--- src/rtl/uart_pkg.sv ---
// Definitions shared by the UART transmitter and receiver: frame geometry,
// line levels, controller state encodings and the parity helper.
package uart_pkg;

  localparam int FRAME_BITS = 11;
  localparam int DATA_BITS  = 8;

  localparam logic START_LVL = 1'b0;
  localparam logic STOP_LVL  = 1'b1;
  localparam logic IDLE_LVL  = 1'b1;

  typedef enum logic [1:0] {
    IDLE  = 2'd0,
    LOAD  = 2'd1,
    TRANS = 2'd2,
    HOLD  = 2'd3
  } ctrl_state_t;

  // Returns the parity bit that makes the data byte plus parity even (or odd).
  function automatic logic frame_parity(input logic [DATA_BITS-1:0] data,
                                        input logic                 odd);
    return odd ? ~^data : ^data;
  endfunction

endpackage

--- src/rtl/uart_baud_gen.sv ---
// Bit-period tick generator: while enabled, pulses tick for one cycle every
// DIVISOR cycles; dropping enable clears the count so the period restarts.
module uart_baud_gen #(
  parameter int DIVISOR = 4
) (
  input  logic clk,
  input  logic reset,
  input  logic enable,
  output logic tick
);

  localparam int CW = (DIVISOR > 1) ? $clog2(DIVISOR) : 1;
  localparam logic [CW-1:0] LAST     = CW'(DIVISOR - 1);
  localparam logic [CW-1:0] PRE_LAST = CW'(DIVISOR - 2);

  logic [CW-1:0] count;

  // tick is registered so that it is high exactly while count sits at LAST.
  always_ff @(posedge clk) begin
    if (!reset || !enable) begin
      count <= '0;
      tick  <= 1'b0;
    end else begin
      if (count == LAST) begin
        count <= '0;
      end else begin
        count <= count + CW'(1);
      end
      tick <= (count == PRE_LAST);
    end
  end

endmodule

--- src/rtl/uart_tx_datapath.sv ---
// UART transmit datapath: frame shift register, parity and bit counter,
// paced by the baud generator and driven by the controller's strobes.
module uart_tx_datapath
  import uart_pkg::*;
#(
  parameter int CLK_FREQ   = 50000000,
  parameter int BAUD       = 9600,
  parameter int PARITY_ODD = 0
) (
  input  logic       clk,
  input  logic       reset,
  input  logic       load,
  input  logic       baud_enable,
  input  logic [7:0] data_in,
  output logic       tx,
  output logic [3:0] bit_counter,
  output logic       baud_tick
);

  localparam int DIVISOR = CLK_FREQ / BAUD;
  localparam logic [3:0] LAST_COUNT = 4'(FRAME_BITS);

  logic [FRAME_BITS-1:0] shift_reg;
  logic                  gen_enable;

  // A load restarts the bit period, so it holds the generator cleared.
  assign gen_enable = baud_enable & ~load;

  uart_baud_gen #(
    .DIVISOR(DIVISOR)
  ) u_baud_gen (
    .clk   (clk),
    .reset (reset),
    .enable(gen_enable),
    .tick  (baud_tick)
  );

  // Shifting stops once all frame bits are out; the register is all ones by then.
  always_ff @(posedge clk) begin
    if (!reset) begin
      shift_reg   <= {FRAME_BITS{IDLE_LVL}};
      bit_counter <= 4'd0;
    end else if (load) begin
      shift_reg   <= {STOP_LVL, frame_parity(data_in, PARITY_ODD != 0),
                      data_in, START_LVL};
      bit_counter <= 4'd0;
    end else if (baud_enable && baud_tick && (bit_counter != LAST_COUNT)) begin
      shift_reg   <= {IDLE_LVL, shift_reg[FRAME_BITS-1:1]};
      bit_counter <= bit_counter + 4'd1;
    end
  end

  assign tx = shift_reg[0];

endmodule

--- config.mk ---
export PLATFORM = asap7
export DESIGN_NAME = uart_tx_datapath
export DESIGN_NICKNAME = d
export VERILOG_FILES = /design/src/rtl/uart_pkg.sv /design/src/rtl/uart_baud_gen.sv /design/src/rtl/uart_tx_datapath.sv
export SDC_FILE = /design/constraint.sdc
export NUM_CORES = 1
export LEC_CHECK = 0
export ABC_AREA = 1
export BUFFER_PORTS_ARGS = -buffer_cell BUFx2_ASAP7_75t_R
export CAP_MARGIN = 20
export CORE_ASPECT_RATIO = 1.25
export CORE_MARGIN = 3
export CORE_UTILIZATION = 45
export CORNER = WC
export CTS_BUF_LIST = BUFx8_ASAP7_75t_R
export CTS_CLUSTER_SIZE = 24
export DETAILED_ROUTE_END_ITERATION = 10
export PLACE_DENSITY_LB_ADDON = 0.05
export SYNTH_ARGS = -nofsm -noshare
export SYNTH_HDL_FRONTEND = slang
export SYNTH_HIERARCHICAL = 1
export SYNTH_MINIMUM_KEEP_SIZE = 0
export SYNTH_SLANG_ARGS = --single-unit
--- constraint.sdc ---
# times in ps, capacitances in fF
create_clock -name clk -period 420 [get_ports clk]
set_input_delay 84 -clock clk [delete_from_list [all_inputs] [get_ports clk]]
set_output_delay 84 -clock clk [all_outputs]
set_load 1 [all_outputs]
--- asap7_excerpts/config.mk ---
# Some lines of asap7/config.mk
# A value set with ?= is a default, which the design's own settings replace.
export DONT_USE_CELLS          = *x1p*_ASAP7* *xp*_ASAP7*
export DONT_USE_CELLS          += SDF* ICG*
export PLACE_DENSITY ?= 0.60
export MIN_ROUTING_LAYER       ?= M2
export MIN_CLK_ROUTING_LAYER   ?= M4
export MAX_ROUTING_LAYER       ?= M7
--- asap7_excerpts/tech.lef ---
# Some lines of asap7/lef/asap7_tech_1x_201209.lef
LAYER M1
  TYPE ROUTING ;
  DIRECTION VERTICAL ;
  PITCH 0.036 ;
  WIDTH 0.018 ;
END M1
LAYER M2
  TYPE ROUTING ;
  DIRECTION HORIZONTAL ;
  WIDTH 0.018 ;
  PITCH 0.045 0.036 ;
END M2
LAYER M3
  TYPE ROUTING ;
  DIRECTION VERTICAL ;
  PITCH 0.036 ;
  WIDTH 0.018 ;
END M3
LAYER M4
  TYPE ROUTING ;
  DIRECTION HORIZONTAL ;
  PITCH 0.048 ;
  WIDTH 0.024 ;
END M4
LAYER M5
  TYPE ROUTING ;
  DIRECTION VERTICAL ;
  PITCH 0.048 ;
  WIDTH 0.024 ;
END M5
LAYER M6
  TYPE ROUTING ;
  DIRECTION HORIZONTAL ;
  PITCH 0.064 ;
  WIDTH 0.032 ;
END M6
LAYER M7
  TYPE ROUTING ;
  DIRECTION VERTICAL ;
  PITCH 0.064 ;
  WIDTH 0.032 ;
  TYPE ROUTING ;
  DIRECTION VERTICAL ;
END M7
# Some lines of asap7/lef/asap7sc7p5t_28_R_1x_220121a.lef
SITE asap7sc7p5t
  CLASS CORE ;
  SIZE 0.054 BY 0.270 ;
END asap7sc7p5t
--- asap7_excerpts/setRC.tcl ---
# Some lines of asap7/setRC.tcl
# Resistance in kohm and capacitance in fF, per um of wire. Final timing uses extracted values instead.
set_layer_rc -layer M2 -resistance 4.62311E-02 -capacitance 1.84542E-01
set_layer_rc -layer M3 -resistance 3.63251E-02 -capacitance 1.53955E-01
set_layer_rc -layer M4 -resistance 2.03083E-02 -capacitance 1.89434E-01
set_layer_rc -layer M5 -resistance 1.93005E-02 -capacitance 1.71593E-01
set_layer_rc -layer M6 -resistance 1.18619E-02 -capacitance 1.76146E-01
set_layer_rc -layer M7 -resistance 1.25311E-02 -capacitance 1.47030E-01
set_wire_rc -signal -resistance 3.23151E-02 -capacitance 1.73323E-01
set_wire_rc -clock -resistance 5.13971E-02 -capacitance 1.44549E-01
--- asap7_excerpts/cells.lib ---
/* Parts of the Liberty data used for synthesis and timing (excerpt, values as in the source).
   Cells: for some kinds of gate, the type with the most instances after synthesis of the first run.
   It also covers part of the worst setup path after synthesis of the first run. Delay tables are
   given for some arcs of that path, cut to the rows and columns near its slews and loads. Of an
   arc's conditions, only those that set its delay on the path are kept. Units and nominal
   conditions, the same in each file, are given once. Other cells, attributes and tables are
   omitted. */
/* asap7/lib/NLDM/asap7sc7p5t_AO_RVT_SS_nldm_211120.lib.gz */
library (asap7sc7p5t_AO_RVT_SS_nldm_211120) {
  delay_model : table_lookup;
  capacitive_load_unit (1,ff);
  leakage_power_unit : "1pW";
  time_unit : "1ps";
  voltage_unit : "1V";
  input_threshold_pct_fall : 50;
  input_threshold_pct_rise : 50;
  nom_temperature : 100;
  nom_voltage : 0.63;
  output_threshold_pct_fall : 50;
  output_threshold_pct_rise : 50;
  slew_lower_threshold_pct_fall : 10;
  slew_lower_threshold_pct_rise : 10;
  slew_upper_threshold_pct_fall : 90;
  slew_upper_threshold_pct_rise : 90;
  operating_conditions (PVT_0P63V_100C) {
    process : 1;
    temperature : 100;
    voltage : 0.63;
  }
  lu_table_template (delay_template_7x7_x1) {
    variable_1 : input_net_transition;
    variable_2 : total_output_net_capacitance;
  }
  cell (AOI21x1_ASAP7_75t_R) {
    area : 0.11664;
    pin (Y) {
      direction : output;
      function : "(!A1 * !B) + (!A2 * !B)";
      max_capacitance : 23.04;
      timing () {
        related_pin : "B";
        timing_sense : negative_unate;
        timing_type : combinational;
        when : "(A1 * !A2)";
        cell_rise (delay_template_7x7_x1) {
          index_1 ("20, 40, 80");
          index_2 ("0.36, 0.72");
          values ( \
            "17.0664, 19.4792", \
            "21.4104, 24.5949", \
            "26.7855, 31.1011" \
          );
        }
      }
    }
    pin (A1) {
      direction : input;
      capacitance : 1.02945;
    }
    pin (A2) {
      direction : input;
      capacitance : 0.885352;
    }
    pin (B) {
      direction : input;
      capacitance : 1.06635;
    }
  }
}
/* asap7/lib/NLDM/asap7sc7p5t_INVBUF_RVT_SS_nldm_220122.lib.gz */
library (asap7sc7p5t_INVBUF_RVT_SS_nldm_211120) {
  lu_table_template (delay_template_7x7_x1) {
    variable_1 : input_net_transition;
    variable_2 : total_output_net_capacitance;
  }
  cell (BUFx12f_ASAP7_75t_R) {
    area : 0.26244;
    pin (Y) {
      direction : output;
      function : "A";
      max_capacitance : 368.64;
      timing () {
        related_pin : "A";
        timing_sense : positive_unate;
        timing_type : combinational;
        cell_fall (delay_template_7x7_x1) {
          index_1 ("20, 40, 80");
          index_2 ("11.52, 23.04, 46.08");
          values ( \
            "32.5401, 38.3437, 48.5893", \
            "39.4659, 45.3064, 55.5714", \
            "49.6192, 55.7432, 66.1975" \
          );
        }
      }
    }
    pin (A) {
      direction : input;
      capacitance : 2.17579;
    }
  }
  cell (INVx1_ASAP7_75t_R) {
    area : 0.04374;
    leakage_power () {
      value : 707.158;
    }
    pin (Y) {
      direction : output;
      function : "!A";
      max_capacitance : 46.08;
      timing () {
        related_pin : "A";
        timing_sense : negative_unate;
        timing_type : combinational;
        cell_rise (delay_template_7x7_x1) {
          index_1 ("5, 10, 20");
          index_2 ("0.72, 1.44, 2.88, 5.76");
          values ( \
            "9.93603, 14.6233, 23.8787, 42.3144", \
            "11.7055, 16.4251, 25.6911, 44.1006", \
            "15.21, 20.0288, 29.3156, 47.7034" \
          );
        }
      }
    }
    pin (A) {
      direction : input;
      capacitance : 0.578766;
    }
  }
}
/* asap7/lib/NLDM/asap7sc7p5t_OA_RVT_SS_nldm_211120.lib.gz */
library (asap7sc7p5t_OA_RVT_SS_nldm_211120) {
  lu_table_template (delay_template_7x7_x1) {
    variable_1 : input_net_transition;
    variable_2 : total_output_net_capacitance;
  }
  cell (OAI21x1_ASAP7_75t_R) {
    area : 0.11664;
    pin (Y) {
      direction : output;
      function : "(!A1 * !A2) + (!B)";
      max_capacitance : 46.08;
      timing () {
        related_pin : "B";
        timing_sense : negative_unate;
        timing_type : combinational;
        when : "(!A1 * A2)";
        cell_fall (delay_template_7x7_x1) {
          index_1 ("20, 40");
          index_2 ("2.88, 5.76");
          values ( \
            "26.0018, 38.6751", \
            "32.918, 45.6785" \
          );
        }
      }
    }
    pin (A1) {
      direction : input;
      capacitance : 1.02824;
    }
    pin (A2) {
      direction : input;
      capacitance : 0.874367;
    }
    pin (B) {
      direction : input;
      capacitance : 1.16756;
    }
  }
}
/* asap7/lib/NLDM/asap7sc7p5t_SEQ_RVT_SS_nldm_220123.lib */
library (asap7sc7p5t_SEQ_RVT_SS_nldm_220123) {
  cell (DFFHQNx1_ASAP7_75t_R) {
    area : 0.2916;
    leakage_power () {
      value : 3148.24;
    }
    pin (QN) {
      direction : output;
      function : "IQN";
      max_capacitance : 46.08;
    }
    pin (CLK) {
      direction : input;
      capacitance : 0.446638;
    }
    pin (D) {
      direction : input;
      capacitance : 0.524726;
    }
    ff (IQN,IQNN) {
      clocked_on : "CLK";
      next_state : "!D";
    }
  }
}
/* asap7/lib/NLDM/asap7sc7p5t_SIMPLE_RVT_SS_nldm_211120.lib.gz */
library (asap7sc7p5t_SIMPLE_RVT_SS_nldm_211120) {
  lu_table_template (delay_template_7x7_x1) {
    variable_1 : input_net_transition;
    variable_2 : total_output_net_capacitance;
  }
  cell (AND2x2_ASAP7_75t_R) {
    area : 0.08748;
    pin (Y) {
      direction : output;
      function : "(A * B)";
      max_capacitance : 92.16;
      timing () {
        related_pin : "B";
        timing_sense : positive_unate;
        timing_type : combinational;
        cell_rise (delay_template_7x7_x1) {
          index_1 ("20, 40, 80");
          index_2 ("1.44, 2.88");
          values ( \
            "32.8624, 38.5289", \
            "39.1545, 44.7979", \
            "48.3686, 54.1786" \
          );
        }
      }
    }
    pin (A) {
      direction : input;
      capacitance : 0.447496;
    }
    pin (B) {
      direction : input;
      capacitance : 0.490388;
    }
  }
  cell (NAND2x1_ASAP7_75t_R) {
    area : 0.08748;
    leakage_power () {
      value : 1019.9;
    }
    pin (Y) {
      direction : output;
      function : "(!A) + (!B)";
      max_capacitance : 46.08;
      timing () {
        related_pin : "B";
        timing_sense : negative_unate;
        timing_type : combinational;
        cell_fall (delay_template_7x7_x1) {
          index_1 ("5, 10, 20, 40");
          index_2 ("0.72, 1.44, 2.88");
          values ( \
            "9.04854, 12.295, 18.7377", \
            "10.6959, 13.9157, 20.2713", \
            "13.6523, 17.3212, 23.6727", \
            "17.6222, 22.6604, 30.5918" \
          );
        }
      }
    }
    pin (A) {
      direction : input;
      capacitance : 0.924899;
    }
    pin (B) {
      direction : input;
      capacitance : 0.924444;
    }
  }
  cell (NOR2x1_ASAP7_75t_R) {
    area : 0.08748;
    leakage_power () {
      value : 1352.53;
    }
    pin (Y) {
      direction : output;
      function : "(!A * !B)";
      max_capacitance : 46.08;
    }
    pin (A) {
      direction : input;
      capacitance : 0.940205;
    }
    pin (B) {
      direction : input;
      capacitance : 0.955654;
    }
  }
  cell (XOR2x2_ASAP7_75t_R) {
    area : 0.16038;
    leakage_power () {
      value : 3291.53;
    }
    pin (Y) {
      direction : output;
      function : "(A * !B) + (!A * B)";
      max_capacitance : 92.16;
    }
    pin (A) {
      direction : input;
      capacitance : 0.847255;
    }
    pin (B) {
      direction : input;
      capacitance : 0.901156;
    }
  }
}
[After elaboration in Yosys (flattened, before gate mapping)]
Index checks and enable logic that the tools add are counted.
Operators by class
  add/sub/neg operators: 2
  equality and inequality tests: 3
  mux-type cells: 2
  bitwise logic cells: 3
  reduce and logical (&&, ||, !) cells: 9
Operators with widths (number)
  == test 13 bit, second input constant: 2
  2-to-1 mux 10 bit: 2
  adder 13 x 1 -> 13 bit, second input constant: 1
  XOR reduction 8 bit: 1
  adder 4 x 1 -> 4 bit, second input constant: 1
  != test 4 bit, second input constant: 1
  OR reduction 2 bit: 2
  logical AND 1 bit: 2
  zero test 1 bit: 2
  inverter 1 bit: 2
  nonzero test 2 bit: 1
  AND 1 bit: 1
  logical OR 1 bit: 1
Storage, ports and cells
  register bits: 28
  output and inout bits: 6
  word-level logic and storage cells: 23

[Logic depth before layout (Yosys ltp)]
Gate-level depths: netlist of the first run.
  word-level depth: 5
  mapped depth: 7

[By module]
Netlist of the first run, hierarchy kept.
By module, submodules not included
  uart_baud_gen: instances 1, cells each 96, area each 13.035 um2
  uart_tx_datapath: instances 1, cells each 98, area each 12.728 um2

[Least setup slack after synthesis of the first run]
Ideal clock, no wire load.
  path kind: input -> register
  start: input load
  end: register u_baud_gen.count[10]
  setup time: 30.0 ps
  arrival: 290.6 ps
  setup slack: 99.4 ps
  cell stages on the path: 7
  path buffers: 1
  cells stage by stage: INVx1 > AND2x2 > NAND2x1 > INVx1 > OAI21x1 > BUFx12f > AOI21x1
Between the ends
  longest elaborated chain between the ends: 5
RTL lines
  from (decl): RTL line uart_tx_datapath.sv:12  | input logic load,
  inverter 1 bit: RTL line uart_tx_datapath.sv:27  | assign gen_enable = baud_enable & ~load;
  AND 1 bit: RTL line uart_tx_datapath.sv:27
  via gen_enable: RTL line uart_tx_datapath.sv:24  | logic gen_enable;
  zero test 1 bit: RTL line uart_baud_gen.sv:20  | if (!reset || !enable) begin
  logical OR 1 bit: RTL line uart_baud_gen.sv:20
  OR reduction 2 bit (no source line)
  to (signal assigned): RTL line uart_baud_gen.sv:27  | count <= count + CW'(1);
  to (decl): RTL line uart_baud_gen.sv:16  | logic [CW-1:0] count;
The timed path passes the listed nets, and every way through them passes these cells.
A chain may end at the register's enable or synchronous reset.

[Worst setup path after layout of the first run]
  start: register bit_counter[1]
  end: register shift_reg[4]
Between the ends
  longest elaborated chain between the ends: 3
RTL lines
  from (decl): RTL line uart_tx_datapath.sv:16  | output logic [3:0] bit_counter,
  from (signal assigned): RTL line uart_tx_datapath.sv:49  | bit_counter <= bit_counter + 4'd1;
  != test 4 bit: RTL line uart_tx_datapath.sv:47  | end else if (baud_enable && baud_tick && (bit_counter != LAST_COUNT)) begin
  logical AND 1 bit: RTL line uart_tx_datapath.sv:47
  nonzero test 2 bit (no source line)
  to (signal assigned): RTL line uart_tx_datapath.sv:41  | shift_reg <= {FRAME_BITS{IDLE_LVL}};
  to (signal assigned): RTL line uart_tx_datapath.sv:44  | shift_reg <= {STOP_LVL, frame_parity(data_in, PARITY_ODD != 0),
  to (signal assigned): RTL line uart_tx_datapath.sv:48  | shift_reg <= {IDLE_LVL, shift_reg[FRAME_BITS-1:1]};
  to (decl): RTL line uart_tx_datapath.sv:23  | logic [FRAME_BITS-1:0] shift_reg;
Every way passes these cells.

[Cells and area after synthesis of the first run, for the excerpt's cell types]
Instances and area
  DFFHQNx1: number 28, area of all instances 8.165 um2
  INVx1: number 24, area of all instances 1.050 um2
  NOR2x1: number 23, area of all instances 2.012 um2
  NAND2x1: number 17, area of all instances 1.487 um2
  XOR2x2: number 12, area of all instances 1.925 um2
  OAI21x1: number 8, area of all instances 0.933 um2
  AOI21x1: number 6, area of all instances 0.700 um2
  AND2x2: number 5, area of all instances 0.437 um2
  BUFx12f: number 1, area of all instances 0.262 um2
  other types (22): number 70, area of all instances 8.792 um2
  total: number 194, area of all instances 25.763 um2

[Slew, load and delay along the worst setup path after synthesis of the first run]
Ideal clock, no wire load.
Launch
  path kind: input -> register
  arrival at the input port: 84.0 ps
Arc by arc
  INVx1: arc A to Y, edge in and out fall to rise, input slew 0.0 ps, load 4.42 fF, arc delay 31.9 ps, output arrival 115.9 ps
  AND2x2: arc B to Y, edge in and out rise to rise, input slew 66.2 ps, load 0.92 fF, arc delay 43.1 ps, output arrival 159.1 ps
  NAND2x1: arc B to Y, edge in and out rise to fall, input slew 16.8 ps, load 1.10 fF, arc delay 14.6 ps, output arrival 173.6 ps
  INVx1: arc A to Y, edge in and out fall to rise, input slew 16.6 ps, load 1.17 fF, arc delay 17.0 ps, output arrival 190.6 ps
  OAI21x1: arc B to Y, edge in and out rise to fall, input slew 21.9 ps, load 5.00 fF, arc delay 36.0 ps, output arrival 226.6 ps
  BUFx12f: arc A to Y, edge in and out fall to fall, input slew 54.1 ps, load 15.69 fF, arc delay 45.2 ps, output arrival 271.8 ps
  AOI21x1: arc B to Y, edge in and out fall to rise, input slew 22.9 ps, load 0.52 fF, arc delay 18.8 ps, output arrival 290.6 ps
At the end point
  arrival: 290.6 ps
  data required time: 390.0 ps
  setup slack: 99.4 ps

==> results.yml, run 1 <==
grt:
  grt_max_degree: 23
  grtUsageTotal_pct: 2.695
  grt_pass1_wl_um: 667
  grt_pass1_vias: 1534
  grt-ovfl-total: 0
drt:
  initialDrtViolationCount: 28
  viasPerCell: 5.325
  drt-pass1-iter-count: 2
  wl_m2_um: 150
  wl_m4_um: 17
  remaining_drc_errors: 0
  ant_nets: 0
  routedWlPerCell_um: 1.446
  vias: 1443
  drt-total-wl_um: 392
  wl_m3_um: 205
synthesis:
  ys_seq_area_share_pct: 31.69
  synthesis.instances: 194
  postSynthAreaPerCell_um2: 0.1328
  synth.ff_latch_count: 28
  syn_area_um2: 25.76
  synth_nets: 206
  yosys_warnings: 33
  synth_cell_types: 31
outcome:
  outcome: "completed"
sta:
  hold_viol: 0
  rsz0062_at_grt: "false"
  timing.fmax_ghz: 2.808
  worstMarginPinSlew_ps: 110.2
  setup_viol: 0
  slew_violations: 0
  holdWs_ps: 57.93
  fin_crit_sh_pct: 84.78
  fin_skew_ps: 2.691
  fin_tns_setup_ps: 0
  finalWorstPathRequiredPeriod_ps: 356.1
  slew_headroom_pct: 65.57
power_and_ir_drop:
  leakage_nw: 306.4
  power.density_nw_per_um2: 4459
  ir_worst_vdd_mv: 1.633
placement:
  place_area_um2: 28.05
  dp_hpwl_um: 324.2
  place_congestion: 0.5256
  portBuffers: 17
clocking:
  clock_latency_ps: 66
  cts_tree: "built"
  cts_max_level: 1
  numCtsBuffers: 3
  clock_sinks: 28
  clk_pin_slew_worst_paths_ps: 28
  cts_root_buffer: "BUFx8"
  cts_repair_resize_count: 0
  cts_setup_buffers: 0
  cts_buffer_depth: 2
  postCtsHoldBufs: 0
final_layout:
  multi_input_area_um2: 15.08
  largest_reg_flops: 13
  syn_to_final_growth_pct: 11.60
  layout.nets: 224
  drive_gt1_share_pct: 33.18
  nFillCells: 304
  regArea_um2: 8.165
  finish.utilization_pct: 53.01
  final_cell_mix: "DFFHQNx1, INVx1, NOR2x1"
  postLayoutCellArea_um2: 28.75
  antenna_cells: 0
  final_common_cell: "DFFHQNx1"
critical_path:
  critPathKind: "flop to flop"
  worst-path-max-fanout: 10
  start_kind: "flop"
  cp.arrival_ps: 398
  worstSetupEndpointType: "flop"
  rrSetupSlack_ps: 64
  worst_ep_required_time_ps: 462
run:
  cap_viol_max_count: 0
die:
  floorplan.initialDensity_pct: 47.50
  coreArea_um2: 54.24
  die_h_um: 14.46
  die_area_um2: 184.6
  io_pins: 18
  rows: 30
  die_width_um: 12.77
min_path:
  hold_path_class: "input port to flop"
through the flow:
step	instances	worst slack, ps	power [mW]
floorplan	194	99.38	0.08285
global placement	267	63.91	0.08577
detailed placement	267	53.08	0.08593
CTS	271	63.26	0.1292
global route	271	45.41	0.1316
finish	271	63.92	0.1282
critical path, cell delays in order, from the launching register on:
cell,delay [ps]
DFFHQNx1,103
NOR2x2,35
AOI21x1,46
BUFx2,67
OR3x1,57
NAND3x1,22
power by group:
part	switching, mW	internal [mW]	total, mW
clock	0.0192	0.0254	0.0446
combinational	0.00876	0.00921	0.0182
sequential	0.00126	0.0641	0.0654
total	0.0292	0.0987	0.128
cell families after synthesis:
logic type / synth area share (%)
XOR/XNOR: 9.338
AND/OR/NAND/NOR: 37.35
flip-flops: 31.69
buffers and inverters: 9.791
AO/OA/AOI/OAI: 11.83
metal layers:
metal | share of wire (%) | up-vias | global-route usage (%)
M1 | - | 634 | -
M2 | 38 | 766 | 5.275
M3 | 52 | 28 | 5.745
M4 | 4.3 | 15 | 0.8339
M5 | 4.8 | 0 | 1.141
M6 | 0 | 0 | 0
M7 | 0 | - | 0
layout make-up:
class,instances,area share (%)
Clock buffer,4,2.434
Inverter,30,5.223
Multi-Input combinational cell,128,52.43
Sequential cell,28,28.40
Tap cell,60,6.085
Timing Repair Buffer,21,5.426
synth_stat cells, drive strengths merged:
cell type	instances	area share, %
NOR2	35	15
INV	30	5.8
DFFHQN	28	32
NAND2	21	8.0
NAND3	12	8.0
XOR2	12	7.5
AO21	8	2.7
BUF	8	4.0
OAI21	8	3.6
AOI21	6	2.7
OR3	6	2.0
AND2	5	1.7
AND3	4	1.4
XNOR2	3	1.9
NOR3	2	1.2
AOI221	1	0.79
AOI22	1	0.57
OA211	1	0.45
OA21	1	0.40
OAI22	1	0.57
OR4	1	0.40
worst paths after layout:
check,start,end,cells after the start
worst min-delay path,data_in[7],shift_reg[8],3
worst min register to register,shift_reg[0],shift_reg[0],2
worst max register to register,bit_counter[1],shift_reg[4],5
worst max-delay path,bit_counter[1],shift_reg[4],5
No activity file was read; power rests on OpenSTA's default activity.
==> inputs of run 2 (changes only) <==
==> constraint.sdc (replaced) <==
# times in ps, capacitances in fF
create_clock -name clk -period 354 [get_ports clk]
set_input_delay 70.8 -clock clk [delete_from_list [all_inputs] [get_ports clk]]
set_output_delay 70.8 -clock clk [all_outputs]
set_load 1 [all_outputs]
==> run 2 against run 1 <==
- wire length grew 0.51%
- largest power group unchanged
- final area grew 2.0%
- critical endpoint is now shift_reg[5]
- worst setup slack lost 46 ps
- largest cell class unchanged
- highest routed layer unchanged
==> results.yml, run 2 (synthesis gave the netlist of run 1 again) <==
outcome:
  outcome: "completed"
sta:
  rsz0062_at_grt: "false"
  timing.fmax_ghz: 2.977
  fin_skew_ps: 2.847
  setup_viol: 0
  worst_slack_ps: 18.06
  slew_violations: 0
  fin_crit_sh_pct: 94.90
  slew_headroom_pct: 67.53
  worstMarginPinSlew_ps: 103.9
  finalWorstPathRequiredPeriod_ps: 335.9
  hold_viol: 0
  fin_tns_setup_ps: 0
clocking:
  clock_sinks: 28
  cts_tree: "built"
  cts_setup_buffers: 0
  cts_root_buffer: "BUFx8"
  cts_max_level: 1
  numCtsBuffers: 3
  cts_repair_resize_count: 0
  cts_buffer_depth: 2
  clk_pin_slew_worst_paths_ps: 27
  clock_latency_ps: 66
  postCtsHoldBufs: 0
placement:
  dp_slack_ps: 18.72
  place_congestion: 0.5198
  placed_cells: 274
  portBuffers: 17
  dp_hpwl_um: 337.5
grt:
  grt_max_degree: 23
  grt_pass1_vias: 1569
  grtUsageTotal_pct: 2.748
  grt_pass1_wl_um: 680
  grt-ovfl-total: 0
final_layout:
  drive_gt1_share_pct: 35.32
  syn_to_final_growth_pct: 13.81
  final_common_cell: "DFFHQNx1"
  final_cell_mix: "DFFHQNx1, INVx1, BUFx2"
  layout.nets: 231
  largest_reg_flops: 13
  antenna_cells: 0
  fin_cells: 278
  finish.utilization_pct: 54.06
run:
  cap_viol_max_count: 0
power_and_ir_drop:
  power.density_nw_per_um2: 5170
  leakage_nw: 320.1
  ir_worst_vdd_mv: 1.337
drt:
  ant_nets: 0
  routedWlPerCell_um: 1.417
  drt-pass1-iter-count: 3
  vias: 1469
  initialDrtViolationCount: 36
  drt-total-wl_um: 394
  remaining_drc_errors: 0
  viasPerCell: 5.284
die:
  io_pins: 18
  die_h_um: 14.46
  coreArea_um2: 54.24
  die_area_um2: 184.6
  floorplan.initialDensity_pct: 47.50
  rows: 30
  die_width_um: 12.77
critical_path:
  worst_ep_required_time_ps: 398
  cp.arrival_ps: 380
  worstSetupEndpointType: "flop"
  critPathKind: "flop to flop"
  start_kind: "flop"
  worst-path-max-fanout: 8
min_path:
  hold_path_class: "input port to flop"
[run 2: final cells by class]
| class | instances | area (um2) |
|---|---|---|
| Fill cell | 318 | 24.92 |
| Sequential cell | 28 | 8.165 |
| Tap cell | 60 | 1.750 |
| Timing Repair Buffer | 28 | 2.129 |
| Clock buffer | 4 | 0.6998 |
| Multi-Input combinational cell | 128 | 15.08 |
| Inverter | 30 | 1.502 |
[run 2: worst paths after layout]
| kind | startpoint | to | slack (ps) | depth (start not counted) |
|---|---|---|---|---|
| hold reg to reg | shift_reg[0] | shift_reg[0] | 98 | 2 |
| setup / recovery | bit_counter[1] | shift_reg[5] | 18 | 5 |
| setup reg to reg | bit_counter[1] | shift_reg[5] | 18 | 5 |
| hold / removal | reset | shift_reg[2] | 37 | 2 |
[run 2: critical path, cell delays in order (launching register included)]
cell      delay, ps
DFFHQNx1        103
NOR2x2           36
AOI21x1          47
BUFx3            55
OR3x1            51
NAND3x1          21
[run 2: metrics by stage]
| stage | instance area, um2 | power [mW] | hold slack (ps) |
|---|---|---|---|
| 2_1_floorplan | 25.76 | 0.09824 | 85.14 |
| 3_3_place_gp | 28.62 | 0.1020 | 98.33 |
| 3_5_place_dp | 28.62 | 0.1022 | 98.32 |
| 4_1_cts | 29.32 | 0.1532 | 35.99 |
| 5_1_grt | 29.32 | 0.1569 | 37.28 |
| 6_report | 29.32 | 0.1516 | 36.83 |
[run 2: report_power, final]
part	internal [mW]	switching [mW]	leakage (nW)
Sequential	0.0761	0.00147	78.3
Combinational	0.0112	0.0105	229
Clock	0.0301	0.0220	13.2
[run 2: layer usage]
| metal | up-vias | GRT usage, % | routed length [um] | share of wire [%] |
|---|---|---|---|---|
| M1 | 648 | - | - | - |
| M2 | 771 | 5.112 | 149 | 38 |
| M3 | 35 | 6.067 | 210 | 53 |
| M4 | 15 | 0.9622 | 17 | 4.3 |
| M5 | 0 | 1.076 | 16 | 4.1 |
| M6 | 0 | 0 | 0 | 0 |
| M7 | - | 0 | 0 | 0 |
==> inputs of run 3 (changes only) <==
--- a/config.mk
+++ b/config.mk
@@ -8,9 +8,11 @@
 export ABC_AREA = 1
 export BUFFER_PORTS_ARGS = -buffer_cell BUFx2_ASAP7_75t_R
 export CAP_MARGIN = 20
+export CELL_PAD_IN_SITES_DETAIL_PLACEMENT = 1
+export CELL_PAD_IN_SITES_GLOBAL_PLACEMENT = 2
 export CORE_ASPECT_RATIO = 1.25
 export CORE_MARGIN = 3
-export CORE_UTILIZATION = 45
+export CORE_UTILIZATION = 41
 export CORNER = WC
 export CTS_BUF_LIST = BUFx8_ASAP7_75t_R
 export CTS_CLUSTER_SIZE = 24
==> run 3 against run 2 <==
- total power fell by 4.8%
- wire length increased by 11%
- maximum frequency decreased by 1.8%
- first-iteration DRC count shrank 58%
- non-clock buffer count shrank 3
- highest routed layer unchanged
- register-to-register slack got worse by 6 ps
==> results.yml, run 3 (synthesis gave the netlist of run 1 again) <==
placement:
  place_area_um2: 28.52
  dp_hpwl_um: 359.2
  place_congestion: 0.5229
  portBuffers: 17
  dp_slack_ps: 17.42
sta:
  finalWorstPathRequiredPeriod_ps: 342.2
  fin_crit_sh_pct: 96.66
  hold_viol: 0
  slew_violations: 0
  fin_skew_ps: 2.690
  worst_slack_ps: 11.81
  slew_headroom_pct: 59.45
  fin_tns_setup_ps: 0
  setup_viol: 0
  rsz0062_at_grt: "false"
  timing.fmax_ghz: 2.922
  worstMarginPinSlew_ps: 129.7
drt:
  vias: 1488
  wl_m2_um: 156
  routedWlPerCell_um: 1.580
  initialDrtViolationCount: 15
  remaining_drc_errors: 0
  topRoutingLayerUsed: "M5"
  drt-pass1-iter-count: 2
  viasPerCell: 5.391
  drt-total-wl_um: 436
  wl_m4_um: 16
  wl_m3_um: 236
  ant_nets: 0
critical_path:
  cp.arrival_ps: 385
  worstSetupEndpointType: "flop"
  worst_ep_required_time_ps: 397
  critPathKind: "flop to flop"
  start_kind: "flop"
  worst-path-max-fanout: 6
clocking:
  cts_buffer_depth: 2
  cts_max_level: 1
  cts_tree: "built"
  clock_latency_ps: 66
  numCtsBuffers: 3
  cts_setup_buffers: 0
  cts_root_buffer: "BUFx8"
  postCtsHoldBufs: 0
  cts_repair_resize_count: 0
  clk_pin_slew_worst_paths_ps: 27
  clock_sinks: 28
grt:
  grt_max_degree: 21
  grt_pass1_vias: 1625
  grtUsageTotal_pct: 2.862
  grt_pass1_wl_um: 732
  grt-ovfl-total: 0
min_path:
  hold_path_class: "input port to flop"
power_and_ir_drop:
  power.density_nw_per_um2: 4967
  leakage_nw: 315.2
  total_power_mw: 0.1443
  ir_worst_vdd_mv: 1.387
final_layout:
  largest_reg_flops: 13
  final_common_cell: "DFFHQNx1"
  postLayoutCellArea_um2: 29.04
  final_cell_mix: "DFFHQNx1, INVx1, NOR2x1, BUFx2, NAND2x1"
  drive_gt1_share_pct: 34.11
  layout.nets: 228
  nFillCells: 414
  syn_to_final_growth_pct: 12.73
  antenna_cells: 0
die:
  die_area_um2: 194.6
  die_h_um: 14.86
  floorplan.initialDensity_pct: 43.85
  rows: 31
  die_width_um: 13.09
  io_pins: 18
  coreArea_um2: 58.76
outcome:
  outcome: "completed"
run:
  cap_viol_max_count: 0
==> run 3: cell count changes in the layout (fill, tap and decap cells not counted), sizes merged <==
cell	previous run	this run
BUF	32	28
==> run 3: per-stage QoR <==
step                      instances  hold slack, ps  utilization [%]
final                           276           48.39            49.43
after global routing            276           48.42            49.43
after CTS                       276           48.09            49.43
after detailed placement        273           97.62            48.54
after global placement          273           97.85            48.54
after floorplan                 194           85.14                -
==> run 3: path summary, 6_finish.rpt <==
kind	startpoint	end	slack (ps)	cells past startpoint
hold reg to reg	shift_reg[0]	shift_reg[0]	98	2
setup / recovery	bit_counter[0]	shift_reg[3]	12	6
setup reg to reg	bit_counter[0]	shift_reg[3]	12	6
hold / removal	data_in[7]	shift_reg[8]	48	3
==> run 3: layout make-up <==
cell class	instances	area, um2	share of cell area (%)
clock buffer	3	0.5249	1.807
sequential	28	8.165	28.11
multi-input combinational	128	15.08	51.91
timing repair buffer	25	1.968	6.777
inverter	30	1.502	5.171
tap	62	1.808	6.225
==> run 3: routing by layer <==
layer	global-route usage, %	up-vias
M1	-	641
M2	5.303	798
M3	6.363	32
M4	0.7290	17
M5	1.310	0
M6	0	0
M7	0	-
==> run 3: critical path: stages, from the launching register on <==
cell      delay (ps)
DFFHQNx1         102
NOR2x2            40
AOI21x1           59
NOR2x2            46
INVx5             26
NAND2x1           20
NAND3x1           23
==> run 3: power by group <==
group	leakage, nW	internal, mW	total, mW	switching, mW
combinational	227	0.0111	0.0219	0.0106
sequential	78.3	0.0761	0.0776	0.00147
clock	9.90	0.0227	0.0447	0.0220
